## config.mk

```make
export PLATFORM = asap7
export DESIGN_NAME = cordic_stage_hs
export DESIGN_NICKNAME = d
export VERILOG_FILES = /design/src/rtl/cordic_stage_hs.sv
export SDC_FILE = /design/constraint.sdc
export NUM_CORES = 1
export LEC_CHECK = 0
export BUFFER_PORTS_ARGS = -buffer_cell BUFx4_ASAP7_75t_R
export CAP_MARGIN = 15
export CORE_ASPECT_RATIO = 1.75
export CORE_MARGIN = 0.5
export CORE_UTILIZATION = 30
export CORNER = WC
export CTS_CLUSTER_SIZE = 28
export DETAILED_ROUTE_END_ITERATION = 6
export GPL_ROUTABILITY_DRIVEN = 0
export PLACE_DENSITY = 0.56
export REMOVE_ABC_BUFFERS = 1
export SYNTH_ARGS = -nofsm -noshare
export SYNTH_HDL_FRONTEND = slang
export SYNTH_SLANG_ARGS = --single-unit
```

## constraint.sdc

```tcl
# times in ps, capacitances in fF
create_clock -name clk -period 2070 [get_ports clk]
set_input_delay 621 -clock clk [delete_from_list [all_inputs] [get_ports clk]]
set_output_delay 621 -clock clk [all_outputs]
set_load 10 [all_outputs]
```

## src/rtl/cordic_stage_hs.sv

```systemverilog
// cordic_stage_hs: one CORDIC micro-rotation on X/Y/Z with rotation or
// vectoring select, saturating X/Y and a two-entry skid on the output.
module cordic_stage_hs #(
    parameter int XY_W  = 16,
    parameter int Z_W   = 16,
    parameter int SHIFT = 0,
    parameter int ATAN  = 8192,
    parameter int ROUND = 0
) (
    input  logic                   clk,
    input  logic                   rst,
    input  logic                   in_valid,
    output logic                   in_ready,
    input  logic signed [XY_W-1:0] in_x,
    input  logic signed [XY_W-1:0] in_y,
    input  logic signed [Z_W-1:0]  in_z,
    input  logic                   in_mode,
    output logic                   out_valid,
    input  logic                   out_ready,
    output logic signed [XY_W-1:0] out_x,
    output logic signed [XY_W-1:0] out_y,
    output logic signed [Z_W-1:0]  out_z,
    output logic                   out_mode,
    output logic                   out_ovf
);
    localparam int W1  = XY_W + 1;
    localparam int RSH = (SHIFT > 0) ? SHIFT - 1 : 0;
    localparam int RW  = 2 * XY_W + Z_W + 2;

    localparam logic signed [W1-1:0] RND =
        (ROUND != 0 && SHIFT > 0) ? (W1'(1) << RSH) : '0;
    localparam logic signed [XY_W-1:0] XY_MAX = {1'b0, {(XY_W-1){1'b1}}};
    localparam logic signed [XY_W-1:0] XY_MIN = {1'b1, {(XY_W-1){1'b0}}};
    localparam logic signed [Z_W-1:0]  ATAN_Z = Z_W'(ATAN);

    logic                   w_neg;
    logic                   w_acc;
    logic signed [W1-1:0]   w_xe;
    logic signed [W1-1:0]   w_ye;
    logic signed [W1-1:0]   w_xs;
    logic signed [W1-1:0]   w_ys;
    logic signed [W1-1:0]   w_xn;
    logic signed [W1-1:0]   w_yn;
    logic                   w_ox;
    logic                   w_oy;
    logic signed [XY_W-1:0] w_xo;
    logic signed [XY_W-1:0] w_yo;
    logic signed [Z_W-1:0]  w_zo;
    logic [RW-1:0]          w_res;

    logic [RW-1:0]          r_or;
    logic [RW-1:0]          r_sr;
    logic                   r_or_v;
    logic                   r_sr_v;

    // w_neg selects sigma = -1
    assign w_neg = in_mode ? (!in_y[XY_W-1] && (in_y != '0))
                           : in_z[Z_W-1];

    assign w_xe = {in_x[XY_W-1], in_x};
    assign w_ye = {in_y[XY_W-1], in_y};
    assign w_xs = (w_xe + RND) >>> SHIFT;
    assign w_ys = (w_ye + RND) >>> SHIFT;

    assign w_xn = w_neg ? (w_xe + w_ys) : (w_xe - w_ys);
    assign w_yn = w_neg ? (w_ye - w_xs) : (w_ye + w_xs);

    assign w_ox = w_xn[W1-1] ^ w_xn[W1-2];
    assign w_oy = w_yn[W1-1] ^ w_yn[W1-2];
    assign w_xo = w_ox ? (w_xn[W1-1] ? XY_MIN : XY_MAX) : w_xn[XY_W-1:0];
    assign w_yo = w_oy ? (w_yn[W1-1] ? XY_MIN : XY_MAX) : w_yn[XY_W-1:0];
    assign w_zo = w_neg ? (in_z + ATAN_Z) : (in_z - ATAN_Z);

    assign w_res = {w_ox | w_oy, in_mode, w_zo, w_yo, w_xo};
    assign w_acc = in_valid & in_ready;

    always_ff @(posedge clk) begin
        if (rst) begin
            r_or   <= '0;
            r_sr   <= '0;
            r_or_v <= 1'b0;
            r_sr_v <= 1'b0;
        end else if (!r_or_v || out_ready) begin
            if (r_sr_v) begin
                r_or   <= r_sr;
                r_or_v <= 1'b1;
                r_sr_v <= 1'b0;
            end else if (w_acc) begin
                r_or   <= w_res;
                r_or_v <= 1'b1;
            end else begin
                r_or_v <= 1'b0;
            end
        end else if (w_acc) begin
            r_sr   <= w_res;
            r_sr_v <= 1'b1;
        end
    end

    assign in_ready  = ~r_sr_v;
    assign out_valid = r_or_v;
    assign out_x     = r_or[0 +: XY_W];
    assign out_y     = r_or[XY_W +: XY_W];
    assign out_z     = r_or[2*XY_W +: Z_W];
    assign out_mode  = r_or[RW-2];
    assign out_ovf   = r_or[RW-1];

endmodule
```

# After elaboration in Yosys (flattened, before gate mapping)
# Cells that the tools add are included.
# W data, S select, Z words.
totals:
  in_bits: 53
  mem_bits_ro: 0
  wordCells: 36
  out_inout_bits: 52
  ram_bits: 0
  n_memories: 0
  latchBits: 0
  register_bits: 102
classes:
  n_bitwise: 6
  n_div: 0
  n_mul: 0
  muxes: 12
  reduce_logical: 9
  n_addsub: 5
  order_cmp: 0
  n_shift: 0
  eq_ne: 0
op_table:
  columns: ["operator", "count"]
  rows:
  - ["$mux W50", 2]
  - ["$mux W16", 5]
  - ["$mux W17", 2]
  - ["$sub A16 B16 Y17", 2]
  - ["$add A16 B16 Y17", 1]
  - ["$add A16 B15 Y16 const B", 1]
  - ["$reduce_bool A16 Y1", 1]
  - ["$sub A16 B15 Y16 const B", 1]
  - ["$reduce_and A2 Y1", 2]
  - ["$mux W1", 3]
  - ["$logic_not A1 Y1", 2]
  - ["$not A1 Y1", 2]
  - ["$reduce_bool A2 Y1", 1]
  - ["$reduce_or A2 Y1", 1]
  - ["$xor A1 B1 Y1", 2]
  - ["$and A1 B1 Y1", 1]
  - ["$logic_and A1 B1 Y1", 1]
  - ["$logic_or A1 B1 Y1", 1]
  - ["$or A1 B1 Y1", 1]

# Depth between registers and ports, before layout
# Gate-level depths: netlist of run 1.
depth:
  word_depth: 8
  mapped_depth: 19
  ltp_nobuf: 15

# Least setup slack after synthesis of run 1
# Ideal clock, no wire load.
synth_path:
  kind: "input to register"
  startpoint: "input in_x[2]"
  endpoint: "register r_sr[9]"
  arrival_time_ps: 1433.1
  path_stages: 19
  setup_ps: 27.3
  slack_ps: 609.6
  path_buffers: 4
  t_required_ps: 2042.7
  path_cell_list: "BUFx2 > AO222x2 > OA211x2 > AO211x2 > AO221x1 > AND2x2 > MAJx2 > MAJx2 > INVx1 > FAx1 > AO21x1 > BUFx4f > NAND2x2 > BUFx6f > AND2x2 > AO221x1 > NAND2x1 > OA211x2 > BUFx3"
synth_via:
  elab_chain_len: 4
  elab_cells_between_ends: 6
  classes_between: "add/sub: 2; mux: 3; bitwise: 1"
synth_rtl:
  columns: ["item", "line_no", "text"]
  rows:
  - ["start, declared", "14", "input logic signed [XY_W-1:0] in_x,"]
  - ["$sub A16 B16 Y17 / $add A16 B16 Y17 (equally long branches)", "65", "assign w_xn = w_neg ? (w_xe + w_ys) : (w_xe - w_ys);"]
  - ["$mux W17 *", "65", null]
  - ["$mux W16 / $xor A1 B1 Y1 (equally long branches)", "70, 68", null]
  - ["$mux W16 *", "70", "assign w_xo = w_ox ? (w_xn[W1-1] ? XY_MIN : XY_MAX) : w_xn[XY_W-1:0];"]
  - ["end signal, assigned", "95", "r_sr <= w_res;"]
  - ["end, declared", "52", "logic [RW-1:0] r_sr;"]
# Every way passes the cells marked *; elsewhere a longest branch is shown, timed or not.
# A chain may end at the register's enable or synchronous reset.

# Worst setup path in the final report of run 1
layout_path:
  startpoint: "input in_y[1]"
  endpoint: "register r_sr[9]"
layout_via:
  elab_chain_len: 6
  elab_cells_between_ends: 9
  classes_between: "add/sub: 2; mux: 4; bitwise: 1; reduce/logical: 2"
layout_rtl:
  columns: ["item", "line_no", "text"]
  rows:
  - ["start, declared", "15", "input logic signed [XY_W-1:0] in_y,"]
  - ["parallel branches: the longest is 3 deep, another holds $sub A16 B16 Y17", null, null]
  - ["$mux W17 *", "65", null]
  - ["$mux W16 / $xor A1 B1 Y1 (equally long branches)", "70, 68", null]
  - ["$mux W16 *", "70", null]
# Mark *: on every way between the ends.

==> results of run 1 <==
[kinds of logic after synthesis]
| family | after synthesis | synth area share (%) |
|---|---|---|
| simple gates | 271 | 20.7 |
| flops | 102 | 25.2 |
| fa+ha+maj | 38 | 4.66 |
| xor+xnor | 46 | 6.27 |
| compound gates | 299 | 31.5 |
| buf+inv | 220 | 11.7 |
[flip-flops by register name, indices dropped and copies added (netlist names)]
register and flops:
r_sr_v 1, r_sr 50, r_or 50, out_valid 1
[layout by cell type, fill, tap and decap left out, types with 15 or more instances in the layout]
cell and n:
INVx1 98, AND3x1 24, OA211x2 85, AO21x1 67, NAND2x1 92, OR4x1 17
AOI211x1 37, DFFHQNx1 101, OR2x2 20, NOR2x1 34, OAI21x1 15, AND2x2 54
XNOR2x2 33, BUFx4 104, MAJx2 31, OA21x2 32
[through the flow]
step / worst slack, ps / utilization [%] / area (µm²) / power, mW
2_1_floorplan: 633 / - / 109 / 0.108
3_3_place_gp: 568 / 32.2 / 126 / 0.124
3_5_place_dp: 559 / 32.2 / 126 / 0.124
4_1_cts: 651 / 32.9 / 129 / 0.156
5_1_grt: 625 / 32.9 / 129 / 0.160
6_report: 642 / 32.9 / 129 / 0.155
[worst reg2reg max path, delay by kind of cell (launching register included)]
family | cells | stage delay, ps
AO/OA/AOI/OAI | 1 | 90
buffers and inverters | 2 | 237
flip-flops | 1 | 128
AND/OR/NAND/NOR | 1 | 134
[Yosys cell counts (all sizes together), types with 20 or more instances]
library cell and instances:
NOR2 34, OA211 85, OR2 20, XNOR2 35
AND2 55, NAND2 94, AND3 24, AOI211 37
DFFHQN 102, AO21 68, INV 101, MAJ 31
OA21 32, BUF 119
[final cells by class]
class	instances	area [µm²]
multi-input combinational	654	74.5
clock buffer	9	1.57
fill	1888	262
clock inverter	7	1.24
sequential	102	29.8
timing repair buffer	113	11.3
inverter	101	4.49
tap	194	5.66
[routing by layer]
| metal | GRT usage (%) | vias to the layer above |
|---|---|---|
| M3 | 18.8 | 306 |
| M4 | 1.41 | 52 |
| M2 | 16.4 | 4754 |
| M7 | 0 | - |
| M1 | - | 3335 |
| M6 | 0 | 0 |
| M5 | 1.83 | 0 |
[power by group through the flow]
stage                     clock, mW  combinational (mW)  sequential [mW]
after floorplan                   0              0.0528           0.0550
final                        0.0325              0.0686           0.0535
after detailed placement          0              0.0689           0.0552
after global placement            0              0.0688           0.0552
after CTS                    0.0331              0.0690           0.0535
after global routing         0.0345              0.0715           0.0537
[final timing paths]
path             from        to  slack [ps]  depth (start not counted)
min          r_sr[21]  r_sr[21]          84                          1
max           in_y[1]   r_sr[9]         642                         16
max reg2reg    r_sr_v  r_sr[49]        1460                          4
min reg2reg  r_sr[21]  r_sr[21]          84                          1
==> results by group, run 1 <==
Status
  – Outcome: finished, final reports clean

Pwr
  – Pleak: 1430 nW
  – Switching power share of the total: 38.1%
  – Reg power frac: 34.6%
  – Pint: 0.0942 mW
  – Power per standard cell area: 1200 mW/mm²
  – Sw Pwr: 0.0589 mW
  – Combinational power share: 44.4%
  – Worst VDD drop: 385 µV
  – Clk pwr share: 21.0%

Clocking
  – Cts hold-fix bufs: 0
  – Cts bufs inserted: 9
  – CTS root buffer: BUFx8
  – Max clock buf depth: 2
  – Sinks on Clock Net: 102
  – Cts repair resizes: 0
  – Setup Fix Bufs, Post-CTS: 0
  – TritonCTS clock tree: done
  – Worst-path clk slew: 31 ps
  – Clock Latency Late Sink: 82 ps
  – H-Tree Depth: 3

Floorplan
  – Io pins: 105
  – Row count: 97
  – Die H: 27.2 µm
  – Die area: 436 µm²
  – Die X: 16.0 µm
  – Effective utilization at floorplan: 30.2%
  – Core Area: 390 µm²

Route
  – DRT M2 WL: 1070 µm
  – 1st-iter DRT viols: 170
  – Vias per cell: 7.16
  – DRC viols: 0
  – ANT nets after route: 0
  – DR WL/cell: 2.47 µm
  – WL final: 2910 µm
  – Top sig layer: M5
  – DR WL M4: 136 µm
  – Total vias in the final route: 8447
  – WL M3: 1640 µm
  – First-pass DRT Iterations: 4

Logic synthesis
  – Share of the synthesized area in the top cell type: 25.2%
  – Synth Register Bits: 102
  – Mapped Cells: 976
  – Cell area after synthesis: 118 µm²
  – Yosys top cell by area: DFFHQNx1
  – Post-synthesis async set-or-reset flop share: 0%
  – Warnings, synthesis: 1
  – Seq/Total Area, Yosys: 25.2%
  – Predominant post-synthesis flop cell: DFFHQNx1
  – Mean Syn Cell Area: 0.121 µm²
  – Top post-synthesis cells by area: DFFHQNx1, OA211x2, NAND2x1
  – Yosys cell types: 42

Worst setup path
  – Crit-path cells: BUFx4 > AO222x2 > OA211x2 > AO211x2 > AO221x1 > AND2x2 > MAJx2 > MAJx2 > INVx1 > FAx1 > AO21x1 > NAND2x2 > AND2x2 > AO221x1 > NAND2x1 > OA211x2
  – Worst Path Max Fanout: 11
  – CP arrival: 1488 ps
  – Delay-heaviest family, CP: compound AO/OA/AOI/OAI gates
  – CP max stage cell: FAx1
  – Worst setup SP type: input pin
  – Critical Path End Type: register
  – Slowest cell delay on critical path: 125 ps
  – Req. time, crit path: 2129 ps
  – Kind of critical path: in2reg
  – CP Buf/Inv Count: 2

Timing
  – Final period utilization: 69.0%
  – Min Clock Period, post-route: 1428 ps
  – Slew margin rel.: 19.1%
  – Hold_ws: 83.9 ps
  – RSZ-0062 raised after global routing: false
  – Measured slew at the worst slew-check pin: 259 ps
  – Clk_skew: 5.09 ps
  – Achievable frequency: 0.700 GHz
  – Final setup vio count: 0
  – Max-slew violations: 0
  – Post-route setup TNS: 0 ps
  – Fin. Hold Viols: 0

GRT
  – Tot GR Track Use: 8.03%
  – Largest net degree at the start of global routing: 68
  – Gr ovfl total: 0
  – First-pass GRT wire length: 4400 µm
  – Vias in the first global route: 7755

Cells and area
  – Final net count: 1041
  – Layout cell share with drive strength beyond 1: 42.3%
  – Antenna cells: 0
  – Area growth from synthesis to layout: 8.92%
  – Post-Layout Cell Count: 1180

Min path
  – Class of the worst hold path: reg2reg

Job
  – Max cap viols: 0

Placed design
  – Placed cell count: 1164
  – Post-DP HPWL: 2240 µm
  – I/O Buffers: 104
Power figures use the tool's default switching activity.
==> run 2: changes to the inputs <==
--- a/config.mk
+++ b/config.mk
@@ -14,7 +14,7 @@
 export CTS_CLUSTER_SIZE = 28
 export DETAILED_ROUTE_END_ITERATION = 6
 export GPL_ROUTABILITY_DRIVEN = 0
-export PLACE_DENSITY = 0.56
+export PLACE_DENSITY = 0.57
 export REMOVE_ABC_BUFFERS = 1
 export SYNTH_ARGS = -nofsm -noshare
 export SYNTH_HDL_FRONTEND = slang
==> constraint.sdc (replaced) <==
# times in ps, capacitances in fF
create_clock -name clk -period 1238 [get_ports clk]
set_input_delay 371.4 -clock clk [delete_from_list [all_inputs] [get_ports clk]]
set_output_delay 371.4 -clock clk [all_outputs]
set_load 10 [all_outputs]
==> run 2 against run 1 <==
Net effect:
- count of clock-buffer cells in the layout rose by 4
- via count rose by 0.81%
- first-iteration DRC count rose by 8.2%
- critical path type unchanged
==> results by group, run 2 (synthesis gave the netlist of run 1 again) <==
Route
  – WL final: 2900 µm
  – First-pass DRT Iterations: 4
  – ANT nets after route: 0
  – 1st-iter DRT viols: 184
  – DR WL/cell: 2.45 µm
  – DRC viols: 0
  – Total vias in the final route: 8515
  – Vias per cell: 7.19

Floorplan
  – Effective utilization at floorplan: 30.2%
  – Core Area: 390 µm²
  – Io pins: 105
  – Die H: 27.2 µm
  – Die X: 16.0 µm
  – Row count: 97
  – Die area: 436 µm²

Placed design
  – Cell Area, Placed: 126 µm²
  – Post-DP HPWL: 2200 µm
  – I/O Buffers: 104

Clocking
  – Max clock buf depth: 2
  – Sinks on Clock Net: 102
  – H-Tree Depth: 3
  – CTS root buffer: BUFx8
  – Worst-path clk slew: 30 ps
  – Cts hold-fix bufs: 0
  – TritonCTS clock tree: done
  – Cts bufs inserted: 9
  – Cts repair resizes: 0
  – Clock Latency Late Sink: 82 ps
  – Setup Fix Bufs, Post-CTS: 0

Cells and area
  – Multi-input gate area: 74.5 µm²
  – Design Area, Final: 129 µm²
  – Top Registers: r_or (50), r_sr (50)
  – Antenna cells: 0
  – Seq. cell area: 29.8 µm²
  – Commonest non-fill, non-tap cell in the layout: BUFx4
  – Layout Utilization: 33.1%
  – Area growth from synthesis to layout: 9.35%
  – Final net count: 1046
  – Fillers: 1875
  – Most frequent cells in the layout: BUFx4, DFFHQNx1, INVx1
  – Layout cell share with drive strength beyond 1: 42.6%

Timing
  – Max-slew violations: 0
  – Final period utilization: 90.2%
  – Final setup vio count: 0
  – Fin. Hold Viols: 0
  – RSZ-0062 raised after global routing: false
  – Post-route setup TNS: 0 ps
  – Achievable frequency: 0.895 GHz
  – Clk_skew: 5.32 ps
  – Hold_ws: 84.9 ps
  – Slew margin rel.: 21.7%
  – Min Clock Period, post-route: 1117 ps
  – Measured slew at the worst slew-check pin: 250 ps

GRT
  – GR Util M4: 1.48%
  – First-pass GRT wire length: 4440 µm
  – Tot GR Track Use: 8.06%
  – Largest net degree at the start of global routing: 46
  – GR Layer Usage M2: 16.7%
  – Gr ovfl total: 0
  – M3 track demand over resource: 18.4%
  – Busiest grt layer: M3
  – Vias in the first global route: 7990

Worst setup path
  – Req. time, crit path: 1312 ps
  – Delay-heaviest family, CP: compound AO/OA/AOI/OAI gates
  – Reg2reg start: r_sr_v
  – Worst setup SP type: input pin
  – R2r setup slk: 590 ps
  – CP Buf/Inv Count: 3
  – Crit-path cells: BUFx4 > AO222x2 > OA211x2 > AO211x2 > AO221x1 > AND2x2 > MAJx2 > MAJx2 > INVx1 > FAx1 > BUFx2 > OA21x2 > NAND2x1 > OA21x2 > NAND2x1 > OA211x2
  – CP max stage cell: NAND2x1
  – Worst r2r dst: r_or[6]
  – Kind of critical path: in2reg
  – Worst R2R Path Depth: 6
  – Worst Path Max Fanout: 11
  – Critical Path End Type: register
  – Slowest cell delay on critical path: 79 ps
  – CP arrival: 1191 ps

Pwr
  – Worst VDD drop: 725 µV
  – Pleak: 1440 nW
  – Tot Pwr: 0.264 mW
  – Power per standard cell area: 2050 mW/mm²

Min path
  – Class of the worst hold path: reg2reg
  – Min-Delay Path Depth: 1
  – Min-Delay Endpoint: r_sr[21]
  – HP Start: r_sr[21]

Status
  – Outcome: finished, final reports clean

Job
  – Max cap viols: 0
-- run 2: layout make-up --
cell class,count,share of cell area [%]
multi-input combinational,654,57.7
sequential,102,23.1
timing repair buffer,118,9.02
tap,194,4.38
inverter,101,3.48
clock buffer,13,1.90
clock inverter,3,0.440
-- run 2: power breakdown --
part           internal, mW  total, mW  switching, mW
clock                0.0322     0.0608         0.0286
combinational        0.0494      0.114         0.0634
sequential           0.0855     0.0896        0.00379
total                 0.167      0.264         0.0958
-- run 2: metrics by stage --
stage | setup WS (ps) | std cells
floorplan | 5.68 | 857
global placement | 45.2 | 1169
detailed placement | 43.0 | 1169
CTS | 132 | 1185
global route | 106 | 1185
finish | 121 | 1185
-- run 2: worst max path at each step --
stage,endpoint,cells past startpoint,from
floorplan,r_sr[10],4,r_sr_v
global placement,r_sr[22],16,in_x[1]
detailed placement,r_sr[22],16,in_y[1]
CTS,r_sr[22],16,in_y[1]
global route,r_or[0],16,in_x[1]
finish,r_sr[22],16,in_y[1]
-- run 2: routing by layer --
metal	share of wire (%)	wire length [µm]
M7	0	0
M6	0	0
M5	2.8	81
M4	4.8	138
M3	55	1600
M2	37	1090
==> run 3: changes to the inputs <==
--- a/config.mk
+++ b/config.mk
@@ -9,12 +9,12 @@
 export CAP_MARGIN = 15
 export CORE_ASPECT_RATIO = 1.75
 export CORE_MARGIN = 0.5
-export CORE_UTILIZATION = 30
+export CORE_UTILIZATION = 47
 export CORNER = WC
 export CTS_CLUSTER_SIZE = 28
 export DETAILED_ROUTE_END_ITERATION = 6
 export GPL_ROUTABILITY_DRIVEN = 0
-export PLACE_DENSITY = 0.57
+export PLACE_DENSITY = 0.71
 export REMOVE_ABC_BUFFERS = 1
 export SYNTH_ARGS = -nofsm -noshare
 export SYNTH_HDL_FRONTEND = slang
==> run 3 against run 2 <==
Net effect:
- clock power fell by 26%
- global-route usage rose by 3.0 points
- via count down 1.2%
- largest cell class unchanged
- count of clock-buffer cells in the layout unchanged
- register-to-register slack lost 5 ps
- non-clock buffer count decreased by 1
==> results by group, run 3 (synthesis gave the netlist of run 1 again) <==
Status
  – Outcome: finished, final reports clean

Pwr
  – Switching power share of the total: 37.4%
  – Combinational power share: 45.8%
  – Clk pwr share: 18.2%
  – Sw Pwr: 0.0923 mW
  – Reg power frac: 36.0%
  – Pleak: 1420 nW
  – Worst VDD drop: 583 µV
  – Pint: 0.153 mW
  – Power per standard cell area: 1950 mW/mm²

Timing
  – Slew margin rel.: 24.5%
  – Measured slew at the worst slew-check pin: 242 ps
  – Final period utilization: 89.3%
  – Achievable frequency: 0.904 GHz
  – Max-slew violations: 0
  – Fin. Hold Viols: 0
  – RSZ-0062 raised after global routing: false
  – Clk_skew: 6.84 ps
  – Post-route setup TNS: 0 ps
  – Final setup vio count: 0
  – Setup ws final: 132 ps
  – Min Clock Period, post-route: 1106 ps

Route
  – 1st-iter DRT viols: 158
  – Total vias in the final route: 8412
  – First-pass DRT Iterations: 4
  – ANT nets after route: 0
  – DR WL M4: 134 µm
  – DR WL/cell: 2.25 µm
  – Vias per cell: 7.35
  – WL final: 2570 µm
  – DRT M2 WL: 891 µm
  – DRC viols: 0
  – WL M3: 1490 µm

Min path
  – HP Start: r_sr[21]
  – Class of the worst hold path: reg2reg
  – Min-Delay Endpoint: r_sr[21]
  – Min-Delay Path Depth: 1

GRT
  – Vias in the first global route: 7777
  – Tot GR Track Use: 11.1%
  – Gr ovfl total: 0
  – Largest net degree at the start of global routing: 57
  – First-pass GRT wire length: 3990 µm

Cells and area
  – Most frequent cells in the layout: BUFx4, DFFHQNx1, INVx1
  – Multi-input gate area: 74.5 µm²
  – Commonest non-fill, non-tap cell in the layout: BUFx4
  – Final net count: 1045
  – Area growth from synthesis to layout: 7.32%
  – Fillers: 1382
  – Layout cell share with drive strength beyond 1: 42.5%
  – Top Registers: r_or (50), r_sr (50)
  – Seq. cell area: 29.8 µm²
  – Antenna cells: 0

Worst setup path
  – CP max stage cell: AO21x1
  – Critical Path End Type: register
  – Worst R2R Path Depth: 5
  – Crit-path cells: BUFx4 > AO222x2 > OA211x2 > AO211x2 > AO221x1 > AND2x2 > MAJx2 > MAJx2 > INVx1 > FAx1 > AO21x1 > OR2x2 > AO21x1 > NAND2x1 > OA211x2 > AOI211x1
  – Worst setup SP type: input pin
  – Req. time, crit path: 1310 ps
  – CP arrival: 1177 ps
  – Kind of critical path: in2reg
  – CP Buf/Inv Count: 2
  – Delay-heaviest family, CP: compound AO/OA/AOI/OAI gates
  – Worst r2r dst: r_sr[3]
  – R2r setup slk: 585 ps
  – Slowest cell delay on critical path: 83 ps
  – Worst Path Max Fanout: 8
  – Reg2reg start: r_sr_v

Floorplan
  – Row count: 77
  – Core Area: 248 µm²
  – Die X: 13.0 µm
  – Die area: 285 µm²
  – Die H: 22.0 µm
  – Effective utilization at floorplan: 47.6%
  – Io pins: 105

Placed design
  – Post-DP HPWL: 1970 µm
  – Post-Place Worst Slack: 34.7 ps
  – I/O Buffers: 104

Clocking
  – Setup Fix Bufs, Post-CTS: 0
  – TritonCTS clock tree: done
  – Sinks on Clock Net: 102
  – Clock Latency Late Sink: 99 ps
  – Cts hold-fix bufs: 0
  – Cts bufs inserted: 9
  – Max clock buf depth: 2
  – CTS root buffer: BUFx4
  – H-Tree Depth: 3
  – Worst-path clk slew: 45 ps
  – Cts repair resizes: 0

Job
  – Max cap viols: 0
run 3: cell types whose count changed in the layout (fill, tap and decap cells not counted), sizes merged:
cell	delta
INV	+1
CKINVDC	-1
BUF	-1
run 3: layout make-up:
class	count	area share, %
inverters	101	3.54
clock buffers	13	1.23
repair buffers	117	9.16
well taps	154	3.54
flip-flops and latches	102	23.5
clock inverters	3	0.219
multi-input cells	654	58.8
run 3: power groups by stage:
| stage | Combinational [mW] | Sequential [mW] | Clock, mW |
|---|---|---|---|
| detailed placement | 0.113 | 0.0922 | 0 |
| floorplan | 0.0877 | 0.0918 | 0 |
| finish | 0.113 | 0.0890 | 0.0449 |
| global placement | 0.113 | 0.0922 | 0 |
| global route | 0.117 | 0.0893 | 0.0478 |
| CTS | 0.113 | 0.0890 | 0.0452 |
run 3: worst max-delay path by stage:
stage          slack, ps       end     from  depth (start not counted)
6_report             132   r_or[0]  in_y[1]                         16
3_5_place_dp          35   r_sr[9]  in_y[1]                         16
3_3_place_gp          46   r_sr[9]  in_y[1]                         16
2_1_floorplan          6  r_sr[10]   r_sr_v                          4
5_1_grt              121   r_or[0]  in_y[1]                         16
4_1_cts              143   r_or[0]  in_y[1]                         16
run 3: worst reg2reg max path, stage delays in order, from the launching register on:
cell and delay (ps):
DFFHQNx3 178, INVx2 125, OR4x1 127, BUFx5 103, OA21x2 83, NOR2x1 16
run 3: per-stage QoR:
step | hold WS (ps) | instances | power [mW] | cell area (µm²) | util [%]
floorplan | 80.3 | 857 | 0.179 | 109 | -
detailed placement | 84.0 | 1128 | 0.205 | 125 | 50.3
global placement | 84.4 | 1128 | 0.205 | 125 | 50.3
CTS | 84.6 | 1144 | 0.248 | 127 | 51.1
global route | 88.1 | 1144 | 0.254 | 127 | 51.1
finish | 84.8 | 1144 | 0.247 | 127 | 51.1
run 3: metal layers:
metal	global-route usage (%)	share of wire, %	vias up
M1	-	-	3344
M2	22.4	35	4656
M3	26.3	58	348
M5	2.60	2.2	0
M6	0	0	0
M4	1.64	5.2	64
M7	0	0	-
